--- src/rtl/periph_arbiter_pkg.sv ---
// Shared definitions for the two-master peripheral arbiter and its
// accumulator/counter peripheral register map.
package periph_arbiter_pkg;

    typedef enum logic {
        IDLE  = 1'b0,
        ISSUE = 1'b1
    } state_t;

    localparam logic [1:0] ADDR_CLR     = 2'b00;
    localparam logic [1:0] ADDR_ACC_ADD = 2'b01;
    localparam logic [1:0] ADDR_ACC_RD  = 2'b10;
    localparam logic [1:0] ADDR_CNT_RD  = 2'b11;

    localparam logic M0 = 1'b0;
    localparam logic M1 = 1'b1;

endpackage

--- src/rtl/periph_arbiter_rr_arb2.sv ---
// Combinational two-way round-robin picker: a lone requester wins,
// a tie goes to the master that was not granted last.
module rr_arb2
    import periph_arbiter_pkg::*;
(
    input  logic [1:0] req,
    input  logic       last,
    output logic       winner,
    output logic       valid
);

    always_comb begin
        valid  = |req;
        winner = M0;
        if (req == 2'b11) begin
            winner = ~last;
        end else if (req[1]) begin
            winner = M1;
        end
    end

endmodule

--- src/rtl/periph_arbiter.sv ---
// Two-master round-robin arbiter/sequencer for the 4-register peripheral:
// one command issued every two cycles, read data routed back to its master.
module periph_arbiter
    import periph_arbiter_pkg::*;
#(
    parameter int DATA_W = 32,
    parameter int ADDR_W = 2,
    parameter int CNT_W  = 16
) (
    input  logic              clk,
    input  logic              reset,

    input  logic              m0_req,
    input  logic              m0_we,
    input  logic [ADDR_W-1:0] m0_addr,
    input  logic [DATA_W-1:0] m0_wdata,
    output logic              m0_gnt,
    output logic              m0_rvalid,
    output logic [DATA_W-1:0] m0_rdata,

    input  logic              m1_req,
    input  logic              m1_we,
    input  logic [ADDR_W-1:0] m1_addr,
    input  logic [DATA_W-1:0] m1_wdata,
    output logic              m1_gnt,
    output logic              m1_rvalid,
    output logic [DATA_W-1:0] m1_rdata,

    output logic              p_ce,
    output logic              p_we,
    output logic [ADDR_W-1:0] p_addr,
    output logic [DATA_W-1:0] p_wdata,
    input  logic [DATA_W-1:0] p_rdata,

    output logic [CNT_W-1:0]  m0_cnt,
    output logic [CNT_W-1:0]  m1_cnt,
    output logic              busy
);

    state_t              r_state, w_state_nxt;
    logic                r_last, w_last_nxt;
    logic                r_id, w_id_nxt;
    logic [1:0]          r_gnt, w_gnt_nxt;
    logic [1:0]          r_rvalid, w_rvalid_nxt;
    logic [DATA_W-1:0]   r_m0_rdata, w_m0_rdata_nxt;
    logic [DATA_W-1:0]   r_m1_rdata, w_m1_rdata_nxt;
    logic                r_p_ce, w_p_ce_nxt;
    logic                r_p_we, w_p_we_nxt;
    logic [ADDR_W-1:0]   r_p_addr, w_p_addr_nxt;
    logic [DATA_W-1:0]   r_p_wdata, w_p_wdata_nxt;
    logic [CNT_W-1:0]    r_m0_cnt, w_m0_cnt_nxt;
    logic [CNT_W-1:0]    r_m1_cnt, w_m1_cnt_nxt;
    logic                r_busy, w_busy_nxt;

    logic                w_arb_winner;
    logic                w_arb_valid;
    logic                w_sel_we;
    logic [ADDR_W-1:0]   w_sel_addr;
    logic [DATA_W-1:0]   w_sel_wdata;

    rr_arb2 u_arb (
        .req    ({m1_req, m0_req}),
        .last   (r_last),
        .winner (w_arb_winner),
        .valid  (w_arb_valid)
    );

    always_comb begin
        w_sel_we    = m0_we;
        w_sel_addr  = m0_addr;
        w_sel_wdata = m0_wdata;
        if (w_arb_winner == M1) begin
            w_sel_we    = m1_we;
            w_sel_addr  = m1_addr;
            w_sel_wdata = m1_wdata;
        end
    end

    // The p_* registers double as the latched command: they hold it for
    // the single ISSUE cycle and return to zero otherwise.
    always_comb begin
        w_state_nxt    = r_state;
        w_last_nxt     = r_last;
        w_id_nxt       = r_id;
        w_gnt_nxt      = '0;
        w_rvalid_nxt   = '0;
        w_m0_rdata_nxt = r_m0_rdata;
        w_m1_rdata_nxt = r_m1_rdata;
        w_p_ce_nxt     = 1'b0;
        w_p_we_nxt     = 1'b0;
        w_p_addr_nxt   = '0;
        w_p_wdata_nxt  = '0;
        w_m0_cnt_nxt   = r_m0_cnt;
        w_m1_cnt_nxt   = r_m1_cnt;
        w_busy_nxt     = 1'b0;

        case (r_state)
            IDLE: begin
                if (w_arb_valid) begin
                    w_state_nxt   = ISSUE;
                    w_last_nxt    = w_arb_winner;
                    w_id_nxt      = w_arb_winner;
                    w_gnt_nxt     = (w_arb_winner == M1) ? 2'b10 : 2'b01;
                    w_p_ce_nxt    = 1'b1;
                    w_p_we_nxt    = w_sel_we;
                    w_p_addr_nxt  = w_sel_addr;
                    w_p_wdata_nxt = w_sel_wdata;
                    w_busy_nxt    = 1'b1;
                end
            end
            ISSUE: begin
                w_state_nxt = IDLE;
                if (!r_p_we) begin
                    if (r_id == M1) begin
                        w_rvalid_nxt   = 2'b10;
                        w_m1_rdata_nxt = p_rdata;
                    end else begin
                        w_rvalid_nxt   = 2'b01;
                        w_m0_rdata_nxt = p_rdata;
                    end
                end
                if (r_id == M1) begin
                    w_m1_cnt_nxt = r_m1_cnt + 1'b1;
                end else begin
                    w_m0_cnt_nxt = r_m0_cnt + 1'b1;
                end
            end
            default: begin
                w_state_nxt = IDLE;
            end
        endcase
    end

    always_ff @(posedge clk) begin
        if (reset) begin
            r_state    <= IDLE;
            r_last     <= M1;
            r_id       <= M0;
            r_gnt      <= '0;
            r_rvalid   <= '0;
            r_m0_rdata <= '0;
            r_m1_rdata <= '0;
            r_p_ce     <= 1'b0;
            r_p_we     <= 1'b0;
            r_p_addr   <= '0;
            r_p_wdata  <= '0;
            r_m0_cnt   <= '0;
            r_m1_cnt   <= '0;
            r_busy     <= 1'b0;
        end else begin
            r_state    <= w_state_nxt;
            r_last     <= w_last_nxt;
            r_id       <= w_id_nxt;
            r_gnt      <= w_gnt_nxt;
            r_rvalid   <= w_rvalid_nxt;
            r_m0_rdata <= w_m0_rdata_nxt;
            r_m1_rdata <= w_m1_rdata_nxt;
            r_p_ce     <= w_p_ce_nxt;
            r_p_we     <= w_p_we_nxt;
            r_p_addr   <= w_p_addr_nxt;
            r_p_wdata  <= w_p_wdata_nxt;
            r_m0_cnt   <= w_m0_cnt_nxt;
            r_m1_cnt   <= w_m1_cnt_nxt;
            r_busy     <= w_busy_nxt;
        end
    end

    assign m0_gnt    = r_gnt[0];
    assign m1_gnt    = r_gnt[1];
    assign m0_rvalid = r_rvalid[0];
    assign m1_rvalid = r_rvalid[1];
    assign m0_rdata  = r_m0_rdata;
    assign m1_rdata  = r_m1_rdata;
    assign p_ce      = r_p_ce;
    assign p_we      = r_p_we;
    assign p_addr    = r_p_addr;
    assign p_wdata   = r_p_wdata;
    assign m0_cnt    = r_m0_cnt;
    assign m1_cnt    = r_m1_cnt;
    assign busy      = r_busy;

endmodule

--- config.mk ---
export PLATFORM = asap7
export DESIGN_NAME = periph_arbiter
export DESIGN_NICKNAME = d
export VERILOG_FILES = /design/src/rtl/periph_arbiter_pkg.sv /design/src/rtl/periph_arbiter_rr_arb2.sv /design/src/rtl/periph_arbiter.sv
export SDC_FILE = /design/constraint.sdc
export NUM_CORES = 1
export LEC_CHECK = 0
export BUFFER_PORTS_ARGS = -buffer_cell BUFx2_ASAP7_75t_R
export CORE_MARGIN = 1.2
export CORE_UTILIZATION = 25
export CORNER = TC
export DETAILED_ROUTE_END_ITERATION = 8
export PLACE_DENSITY_LB_ADDON = 0.2
export SLEW_MARGIN = 15
export SYNTH_ARGS = -nofsm -noshare
export SYNTH_HDL_FRONTEND = slang
export SYNTH_SLANG_ARGS = --single-unit
--- constraint.sdc ---
# times in ps, capacitances in fF
create_clock -name clk -period 342 [get_ports clk]
set_clock_uncertainty 15 [all_clocks]
set_input_delay 102.6 -clock clk [delete_from_list [all_inputs] [get_ports clk]]
set_output_delay 102.6 -clock clk [all_outputs]
set_load 1 [all_outputs]
==> impl_metrics.tcl, run 1 <==
set metrics [dict create \
    status "finished, final reports clean" \
    design.final.nets 954 \
    floorplan.die_area_um2 416 \
    maxCapViolations 0 \
    synth.cell_area_um2 81.0 \
    pin_count 243 \
    critical-path-top-delay-family "flip-flops" \
    slew_headroom_pct 52.6 \
    postSynthNetCount 723 \
    period_share_pct 96.0 \
    synth_top_cell_area_share_pct 49.7 \
    drc 0 \
    grt_setup_unrepaired "false" \
    initial_core_util_pct 25.4 \
    tightest_slew_ps 152 \
    synth_top_flop_cell "DFFHQNx1_ASAP7_75t_R" \
    crit_type "reg2out" \
    synthArstFlopShare_pct 0 \
    synth_top_area_cell "DFFHQNx1_ASAP7_75t_R" \
    cellLeakagePower_uw 0.0986 \
    synth_seq_area_share_pct 49.7 \
    worstSetupStartpoint "r_state" \
    worstPathRequired_ps 224 \
    final_util_pct 33.2 \
    total_switching_power_uw 275 \
    cp-start-kind "flip-flop" \
    routed-wl-m3_um 764 \
    seqPwrFrac_pct 45.8 \
    timing.rr.start "r_state" \
    vdd_ir_drop_max_v 0.00308 \
    initialDrtViolationCount 182 \
    finish.instance_area_um2 106 \
    num-fill-cells 1581 \
    grt_max_degree 65 \
    chipWidth_um 20.4 \
    gr-usage-m3_pct 9.29 \
    pwr_density_cell_nw_per_um2 10900 \
    slowest_cell_on_crit_path "DFFHQNx2_ASAP7_75t_R" \
    share_clk_of_total_power_pct 42.8 \
    internal_power_uw 883 \
    placedInstanceArea_um2 101 \
    hpwl_mm 1.54 \
    grt_use_m4_pct 6.21 \
    crit_path_max_fanout 8 \
    track_usage_pct 6.10 \
    rows 66 \
    routedLengthm2_um 835 \
    final-instance-count-excl-fill 993 \
    slew_violations 0 \
    post_synth_main_area_contributors "DFFHQNx1_ASAP7_75t_R, OA211x2_ASAP7_75t_R, NAND2x1_ASAP7_75t_R" \
    cts_tree "done" \
    worstHoldPathType "in2reg" \
    dr_total_vias 6238 \
    max-clock-path-buffers 2 \
    synth_area_per_cell_um2 0.131 \
    routed_wire_length_per_instance_um 2.11 \
    global_route_wire_length_before_repair_mm 3.15 \
    cp_num_cells 2 \
    gr-total-overflow 0 \
    area_growth_syn_to_layout_pct 30.9 \
    postCtsSetupBuffers 0 \
    avgViaCountPerCell 6.28 \
    clkTransAtPathRegs_ps 16 \
    max_clock_freq_ghz 3.04 \
    clock_sinks 138 \
    die_h_um 20.4 \
    drt.antenna.violating_nets 0 \
    number_of_flip_flops_and_latches_in_the_synthesized_netlist 138 \
    finalSetupViolCount 0 \
    placedCellCount 961 \
    path_cells "INVx3 > BUFx2" \
    worst-endpoint-arrival_ps 211 \
    reg2reg_slack_ps 48 \
    pwr-share-comb_pct 11.5 \
    globalRoute.busiestLayer "M2" \
    port_buffers 242 \
    post_synth_inst_count 617 \
    detail_route.first_pass.iterations 4 \
    route.m4.wl_um 405 \
    placeableCoreArea_um2 319 \
    first_global_vias 5923 \
    share_of_cells_above_drive_strength_1_pct 45.1 \
    clock_latency_ps 85 \
    routed_wl_mm 2.10 \
    switching_share_pct 23.7 \
    synthDistinctLibCells 26 \
    crit_path_max_incr_delay_ps 75 \
    place.gp.congestion 0.543 \
    finalWorstPathRequiredPeriod_ps 328 \
    ff2ff_path_depth 5 \
    cts_inserted_buffers 17 \
    critical_path.n_buffers_inverters 2 \
    holdWs_ps 21.8 \
    hold_viol 0 \
    synth.yosys.warnings 1 \
    number_of_diodes_added_for_antenna_fixing 0 \
    cp-endpoint "p_ce" \
    crit_end_element "output port" \
    cts.root.buffer_cell "BUFx4_ASAP7_75t_R" \
    reg2reg_to "m1_cnt[13]" \
    cts-htree-levels 4 \
    timing.setup.tns_ps 0 \
    gr-usage-m2_pct 13.2 \
]
## worst register-to-register path, delay by kind of cell (launching register included)
kind / cells / stage delay (ps)
and+or+nand+nor: 3 / 146
DFF: 1 / 75
buffers and inverters: 1 / 30
AOI/OAI and AO/OA: 1 / 13
## metrics by stage
stage	power [uW]	setup slack, ps
floorplan	621	47.2
global placement	679	47.7
detailed placement	678	46.7
CTS	1170	1.85
global route	1190	0.0594
finish	1160	13.5
## registers in the layout (all words and copies together), names as in the netlist
| register | count |
|---|---|
| r_gnt | 2 |
| m1_rdata | 32 |
| p_addr | 2 |
| p_we | 1 |
| r_id | 1 |
| r_state | 1 |
| m0_cnt | 16 |
| r_last | 1 |
| r_rvalid | 2 |
| p_wdata | 32 |
| m0_rdata | 32 |
| m1_cnt | 16 |
## worst min-delay path by stage
stage	from	to	slack (ps)	cells after the start
3_5_place_dp	m1_cnt[13]	m1_cnt[13]	42	1
3_3_place_gp	m1_cnt[13]	m1_cnt[13]	43	1
5_1_grt	m1_wdata[6]	p_wdata[6]	13	2
2_1_floorplan	m1_cnt[13]	m1_cnt[13]	40	1
6_report	m1_wdata[19]	p_wdata[19]	22	2
4_1_cts	m1_wdata[6]	p_wdata[6]	17	2
## power groups by stage
stage	clock (uW)	combinational, uW	sequential (uW)
after detailed placement	0	133	545
after global routing	521	142	530
final	495	133	530
after CTS	505	134	530
after global placement	0	134	545
after floorplan	0	77.8	543
## kinds of logic (layout without fill, tap and decap cells)
| logic type | count (synthesis) | count (layout) | synth area share (%) |
|---|---|---|---|
| xor+xnor | 4 | 4 | 0.792 |
| flops | 138 | 138 | 49.7 |
| buf+inv | 187 | 431 | 11.9 |
| simple gates | 159 | 159 | 18.2 |
| compound gates | 129 | 129 | 19.4 |
## metal layers
metal / vias up / share of wire [%]
M2: 3185 / 40
M4: 98 / 19
M1: 2513 / -
M3: 442 / 36
M5: 0 / 4.3
M6: 0 / 0
M7: - / 0
## layout by cell type, fill, tap and decap left out, drive strengths merged
cell type	synthesis	layout
OR4	12	12
DFFHQN	138	138
AND5	4	4
OAI21	8	8
OR3	16	16
NAND2	71	71
AO21	7	7
OA21	2	2
OR2	6	6
INV	142	149
AO31	7	7
AOI21	1	1
NOR2	10	10
AND3	20	20
OR5	7	7
OA211	68	68
NOR3	4	4
AND2	7	7
AND4	2	2
OA31	1	1
XNOR2	4	4
AO32	35	35
BUF	45	282
## synth_stat cells, drive strengths merged, types with 2 or more instances
library cell,instances
DFFHQN,138
AO31,7
AO32,35
AO21,7
OA21,2
OR3,16
AND2,7
OA211,68
XNOR2,4
AND4,2
NAND2,71
AND3,20
OR4,12
NOR2,10
OR5,7
AND5,4
INV,142
BUF,45
NOR3,4
OR2,6
OAI21,8
## what timing repair did
action / 4_1_cts / 5_1_grt
endpoints found under the setup margin: 0 / 3
resized for setup: 0 / 3
hold buffers: 0 / 0
## final cells by class
class                           count  area (um^2)  area share [%]
Clock inverter                      7        0.598           0.564
Tap cell                          132         3.85            3.63
Clock buffer                       25         4.80            4.52
Multi-Input combinational cell    292         31.1            29.3
Sequential cell                   138         40.3            38.0
Timing Repair Buffer              257         19.2            18.1
Inverter                          142         6.25            5.90
Note: power is estimated with default switching activity, not from simulation.
==> inputs of run 2 (changes only) <==
CTS_BUF_LIST = BUFx4_ASAP7_75t_R   (was not set)
CTS_CLUSTER_DIAMETER = 20   (was not set)
==> run 2 against run 1 <==
Against the previous run:
- global-route usage hardly changed
- clock power fell by 40%
- critical path type unchanged
- critical endpoint unchanged
- die area unchanged
- sequential power is 0.9% lower
- total power is 18% lower
==> impl_metrics.tcl, run 2 (synthesized netlist as in run 1, its figures left out) <==
set metrics [dict create \
    floorplan.die_area_um2 416 \
    pwr-share-comb_pct 13.9 \
    routed_wire_length_per_instance_um 2.11 \
    place.gp.congestion 0.543 \
    finish.instance_area_um2 104 \
    clock_sinks 138 \
    timing.final.ws_setup_ps 14.2 \
    cts_tree "done" \
    hold_startpoint "m1_wdata[6]" \
    die_h_um 20.4 \
    maxCapViolations 0 \
    drc 0 \
    avgViaCountPerCell 6.25 \
    first_global_vias 5902 \
    worst-endpoint-arrival_ps 210 \
    totalPowerFinal_uw 954 \
    timing.setup.tns_ps 0 \
    finalSetupViolCount 0 \
    area_growth_syn_to_layout_pct 27.8 \
    num-fill-cells 1581 \
    drt.antenna.violating_nets 0 \
    timing.rr.start "r_id" \
    most_frequent_cells_in_the_layout "BUFx2_ASAP7_75t_R, INVx1_ASAP7_75t_R, DFFHQNx1_ASAP7_75t_R" \
    design.final.nets 954 \
    slowest_cell_on_crit_path "DFFHQNx2_ASAP7_75t_R" \
    crit_path_max_incr_delay_ps 77 \
    dr_total_vias 6207 \
    crit_type "reg2out" \
    clkTransAtPathRegs_ps 26 \
    detail_route.first_pass.iterations 4 \
    hpwl_mm 1.54 \
    placeableCoreArea_um2 319 \
    seqPwrFrac_pct 55.0 \
    switching_share_pct 27.1 \
    port_buffers 242 \
    mostFrequentLayoutCell "BUFx2_ASAP7_75t_R" \
    path_cells "INVx2 > BUFx2" \
    cellLeakagePower_uw 0.0940 \
    tightest_slew_ps 145 \
    routed_wl_mm 2.09 \
    placedInstanceArea_um2 101 \
    clock_latency_ps 76 \
    track_usage_pct 6.06 \
    max_clock_freq_ghz 3.05 \
    finalWorstPathRequiredPeriod_ps 328 \
    worstSetupStartpoint "r_state" \
    cp-start-kind "flip-flop" \
    rows 66 \
    cts-htree-levels 4 \
    cts.root.buffer_cell "BUFx4_ASAP7_75t_R" \
    slew_violations 0 \
    cts_inserted_buffers 17 \
    number_of_diodes_added_for_antenna_fixing 0 \
    gr-total-overflow 0 \
    holdWs_ps 27.4 \
    worstHoldPathType "in2reg" \
    status "finished, final reports clean" \
    multi_input_area_um2 31.1 \
    share_clk_of_total_power_pct 31.1 \
    vdd_ir_drop_max_v 0.00220 \
    hold_viol 0 \
    postCtsSetupBuffers 0 \
    pwr_density_cell_nw_per_um2 9220 \
    period_share_pct 95.9 \
    cts.hold.buffers_added 0 \
    crit_end_element "output port" \
    initialDrtViolationCount 170 \
    total_switching_power_uw 259 \
    grt_setup_unrepaired "false" \
    preCtsSetupSlack_ps 46.7 \
    grt_max_degree 65 \
    slew_headroom_pct 54.5 \
    max-clock-path-buffers 2 \
    crit_path_max_fanout 8 \
    pin_count 243 \
    chipWidth_um 20.4 \
    global_route_wire_length_before_repair_mm 3.14 \
    share_of_cells_above_drive_strength_1_pct 44.9 \
    ctsResizeCount 0 \
    worstPathRequired_ps 224 \
    layout.area.seq_um2 40.3 \
    internal_power_uw 695 \
    initial_core_util_pct 25.4 \
]
-- run 2: cell count changes in the layout (fill, tap and decap cells not counted), sizes merged --
cell  before  now
BUF      282  276
INV      149  155
-- run 2: layer usage --
layer / vias up / routed length (um) / global-route usage, % / share of wire [%]
M1: 2513 / - / - / -
M2: 3149 / 826 / 13.2 / 39
M3: 451 / 764 / 9.26 / 37
M4: 92 / 412 / 6.21 / 20
M5: 2 / 88 / 1.76 / 4.2
M6: 0 / 0 / 0 / 0
M7: - / 0 / 0 / 0
-- run 2: stage by stage --
| step | util [%] | instances |
|---|---|---|
| after detailed placement | 31.5 | 961 |
| after global routing | 32.4 | 993 |
| after CTS | 32.4 | 993 |
| final | 32.4 | 993 |
| after floorplan | - | 617 |
| after global placement | 31.5 | 961 |
-- run 2: layout make-up --
cell class	count	share of cell area, %
Sequential cell	138	38.9
Inverter	142	6.03
Multi-Input combinational cell	292	30.0
Timing Repair Buffer	257	18.5
Clock inverter	13	0.943
Clock buffer	19	1.87
Tap cell	132	3.72
-- run 2: worst paths after layout --
check,slack [ps],endpoint,cells past startpoint
worst max-delay path,14,p_ce,2
worst min-delay path,27,p_wdata[6],2
worst max register to register,47,m1_cnt[13],5
worst min register to register,42,m1_cnt[13],1
-- run 2: worst max-delay path, delay by kind of cell, from the launching register on --
| kind | cells | cell delay (ps) |
|---|---|---|
| buffers and inverters | 2 | 56 |
| flip-flops | 1 | 77 |
-- run 2: power by group through the flow --
| stage | Clock, uW | Combinational, uW | Sequential [uW] |
|---|---|---|---|
| detailed placement | 0 | 133 | 545 |
| floorplan | 0 | 77.8 | 543 |
| finish | 297 | 133 | 525 |
| global placement | 0 | 134 | 545 |
| CTS | 307 | 134 | 525 |
| global route | 322 | 141 | 526 |
==> inputs of run 3 (changes only) <==
CORE_ASPECT_RATIO = 0.6   (was not set)
==> run 3 against run 2 <==
Against the previous run:
- combinational power barely moved
- total power rose by 1.8%
- critical endpoint is now m0_cnt[9]
- critical path depth did not move
- hold slack got worse by 2.8 ps
- critical path type unchanged
- sequential share of layout area rose by 0.11 points
- count of clock-buffer cells in the layout fell by 1
- maximum frequency rose by 0.42%
- wire length rose by 3.7%
- sequential power barely moved
==> impl_metrics.tcl, run 3 (synthesized netlist as in run 1, its figures left out) <==
set metrics [dict create \
    chipWidth_um 25.6 \
    hold_viol 0 \
    crit_path_max_fanout 8 \
    final_util_pct 32.4 \
    reg2reg_slack_ps 42 \
    multi_input_area_um2 31.1 \
    timing.final.ws_setup_ps 15.5 \
    path_cells "INVx1 > BUFx2" \
    timing.setup.tns_ps 0 \
    port_buffers 242 \
    routed_wire_length_per_instance_um 2.24 \
    cts_tree "done" \
    slew_headroom_pct 46.6 \
    initial_core_util_pct 25.4 \
    maxCapViolations 0 \
    design.final.nets 958 \
    finalSetupViolCount 0 \
    clkTransAtPathRegs_ps 28 \
    max-clock-path-buffers 2 \
    cts.hold.buffers_added 0 \
    crit_path_max_incr_delay_ps 82 \
    number_of_diodes_added_for_antenna_fixing 0 \
    grt_max_degree 66 \
    dr_total_vias 6320 \
    floorplan.die_area_um2 419 \
    max_clock_freq_ghz 3.06 \
    layout.area.seq_um2 40.2 \
    gr-total-overflow 0 \
    preCtsSetupSlack_ps 45.6 \
    critical_path.n_buffers_inverters 2 \
    grt_setup_unrepaired "false" \
    rows 51 \
    place.gp.congestion 0.537 \
    crit_type "reg2out" \
    pwr_density_cell_nw_per_um2 9420 \
    avgViaCountPerCell 6.54 \
    pin_count 243 \
    cp-start-kind "flip-flop" \
    worst-endpoint-arrival_ps 209 \
    tightest_slew_ps 171 \
    num-fill-cells 1520 \
    drc 0 \
    placedCellCount 934 \
    share_of_cells_above_drive_strength_1_pct 45.1 \
    most_frequent_cells_in_the_layout "BUFx2_ASAP7_75t_R, INVx1_ASAP7_75t_R, DFFHQNx1_ASAP7_75t_R" \
    worstPathRequired_ps 224 \
    vdd_ir_drop_max_v 0.00215 \
    slowest_cell_on_crit_path "DFFHQNx1_ASAP7_75t_R" \
    slew_violations 0 \
    clock_latency_ps 77 \
    area_growth_syn_to_layout_pct 27.4 \
    drt.antenna.violating_nets 0 \
    status "finished, final reports clean" \
    die_h_um 16.3 \
    totalPowerFinal_uw 972 \
    hpwl_mm 1.58 \
    clock_sinks 138 \
    initialDrtViolationCount 160 \
    mostFrequentLayoutCell "BUFx2_ASAP7_75t_R" \
    worstHoldPathType "in2reg" \
    cts.root.buffer_cell "BUFx4_ASAP7_75t_R" \
    global_route_wire_length_before_repair_mm 3.22 \
    routed_wl_mm 2.17 \
    crit_end_element "output port" \
    period_share_pct 95.5 \
    cellLeakagePower_uw 0.0950 \
    critical-path-top-delay-family "flip-flops" \
    detail_route.first_pass.iterations 4 \
    cts-htree-levels 4 \
    finalWorstPathRequiredPeriod_ps 326 \
    placeableCoreArea_um2 319 \
    cts_inserted_buffers 17 \
    first_global_vias 5853 \
    track_usage_pct 6.26 \
    final-instance-count-excl-fill 967 \
]
==> run 3: final cells by class <==
class | count | share of cell area, %
clock buffer | 18 | 1.78
clock inverter | 14 | 1.19
inverter | 142 | 6.05
multi-input combinational | 292 | 30.1
sequential | 138 | 39.0
tap | 102 | 2.88
timing repair buffer | 261 | 19.0
==> run 3: timing repair <==
action,CTS,global route
gates resized for setup,1,0
setup endpoints to repair,2,2
setup buffers,1,1
==> run 3: per-stage QoR <==
step	hold WS [ps]	area, um^2
floorplan	39.6	81.0
global placement	42.9	100
detailed placement	42.4	100
CTS	20.0	103
global route	14.8	103
finish	24.6	103
==> run 3: worst reg2reg max path: stages, from the launching register on <==
cell and delay [ps]:
DFFHQNx1_ASAP7_75t_R 59, BUFx3_ASAP7_75t_R 24, OR5x1_ASAP7_75t_R 49, BUFx3_ASAP7_75t_R 32, OR4x1_ASAP7_75t_R 55, OR3x1_ASAP7_75t_R 40, AOI21x1_ASAP7_75t_R 13
==> run 3: power by group <==
part | total [uW] | leakage, uW | switching [uW] | internal (uW)
sequential | 524 | 0.0307 | 13.7 | 510
clock | 313 | 0.00358 | 198 | 114
combinational | 135 | 0.0608 | 62.6 | 72.7
total | 972 | 0.0950 | 275 | 697
==> run 3: worst paths after layout <==
| path | depth (start not counted) | endpoint | startpoint |
|---|---|---|---|
| worst min register to register | 1 | m1_cnt[13] | m1_cnt[13] |
| worst min-delay path | 2 | p_wdata[15] | m1_wdata[15] |
| worst max register to register | 6 | m1_cnt[13] | r_state |
| worst max-delay path | 2 | m0_cnt[9] | m0_cnt[9] |
==> run 3: layer usage <==
metal	up-vias	global-route usage, %	wire, um
M6	0	0	0
M5	2	2.35	122
M3	420	9.54	823
M4	156	5.19	316
M2	3221	14.2	908
M7	-	0	0
M1	2521	-	-
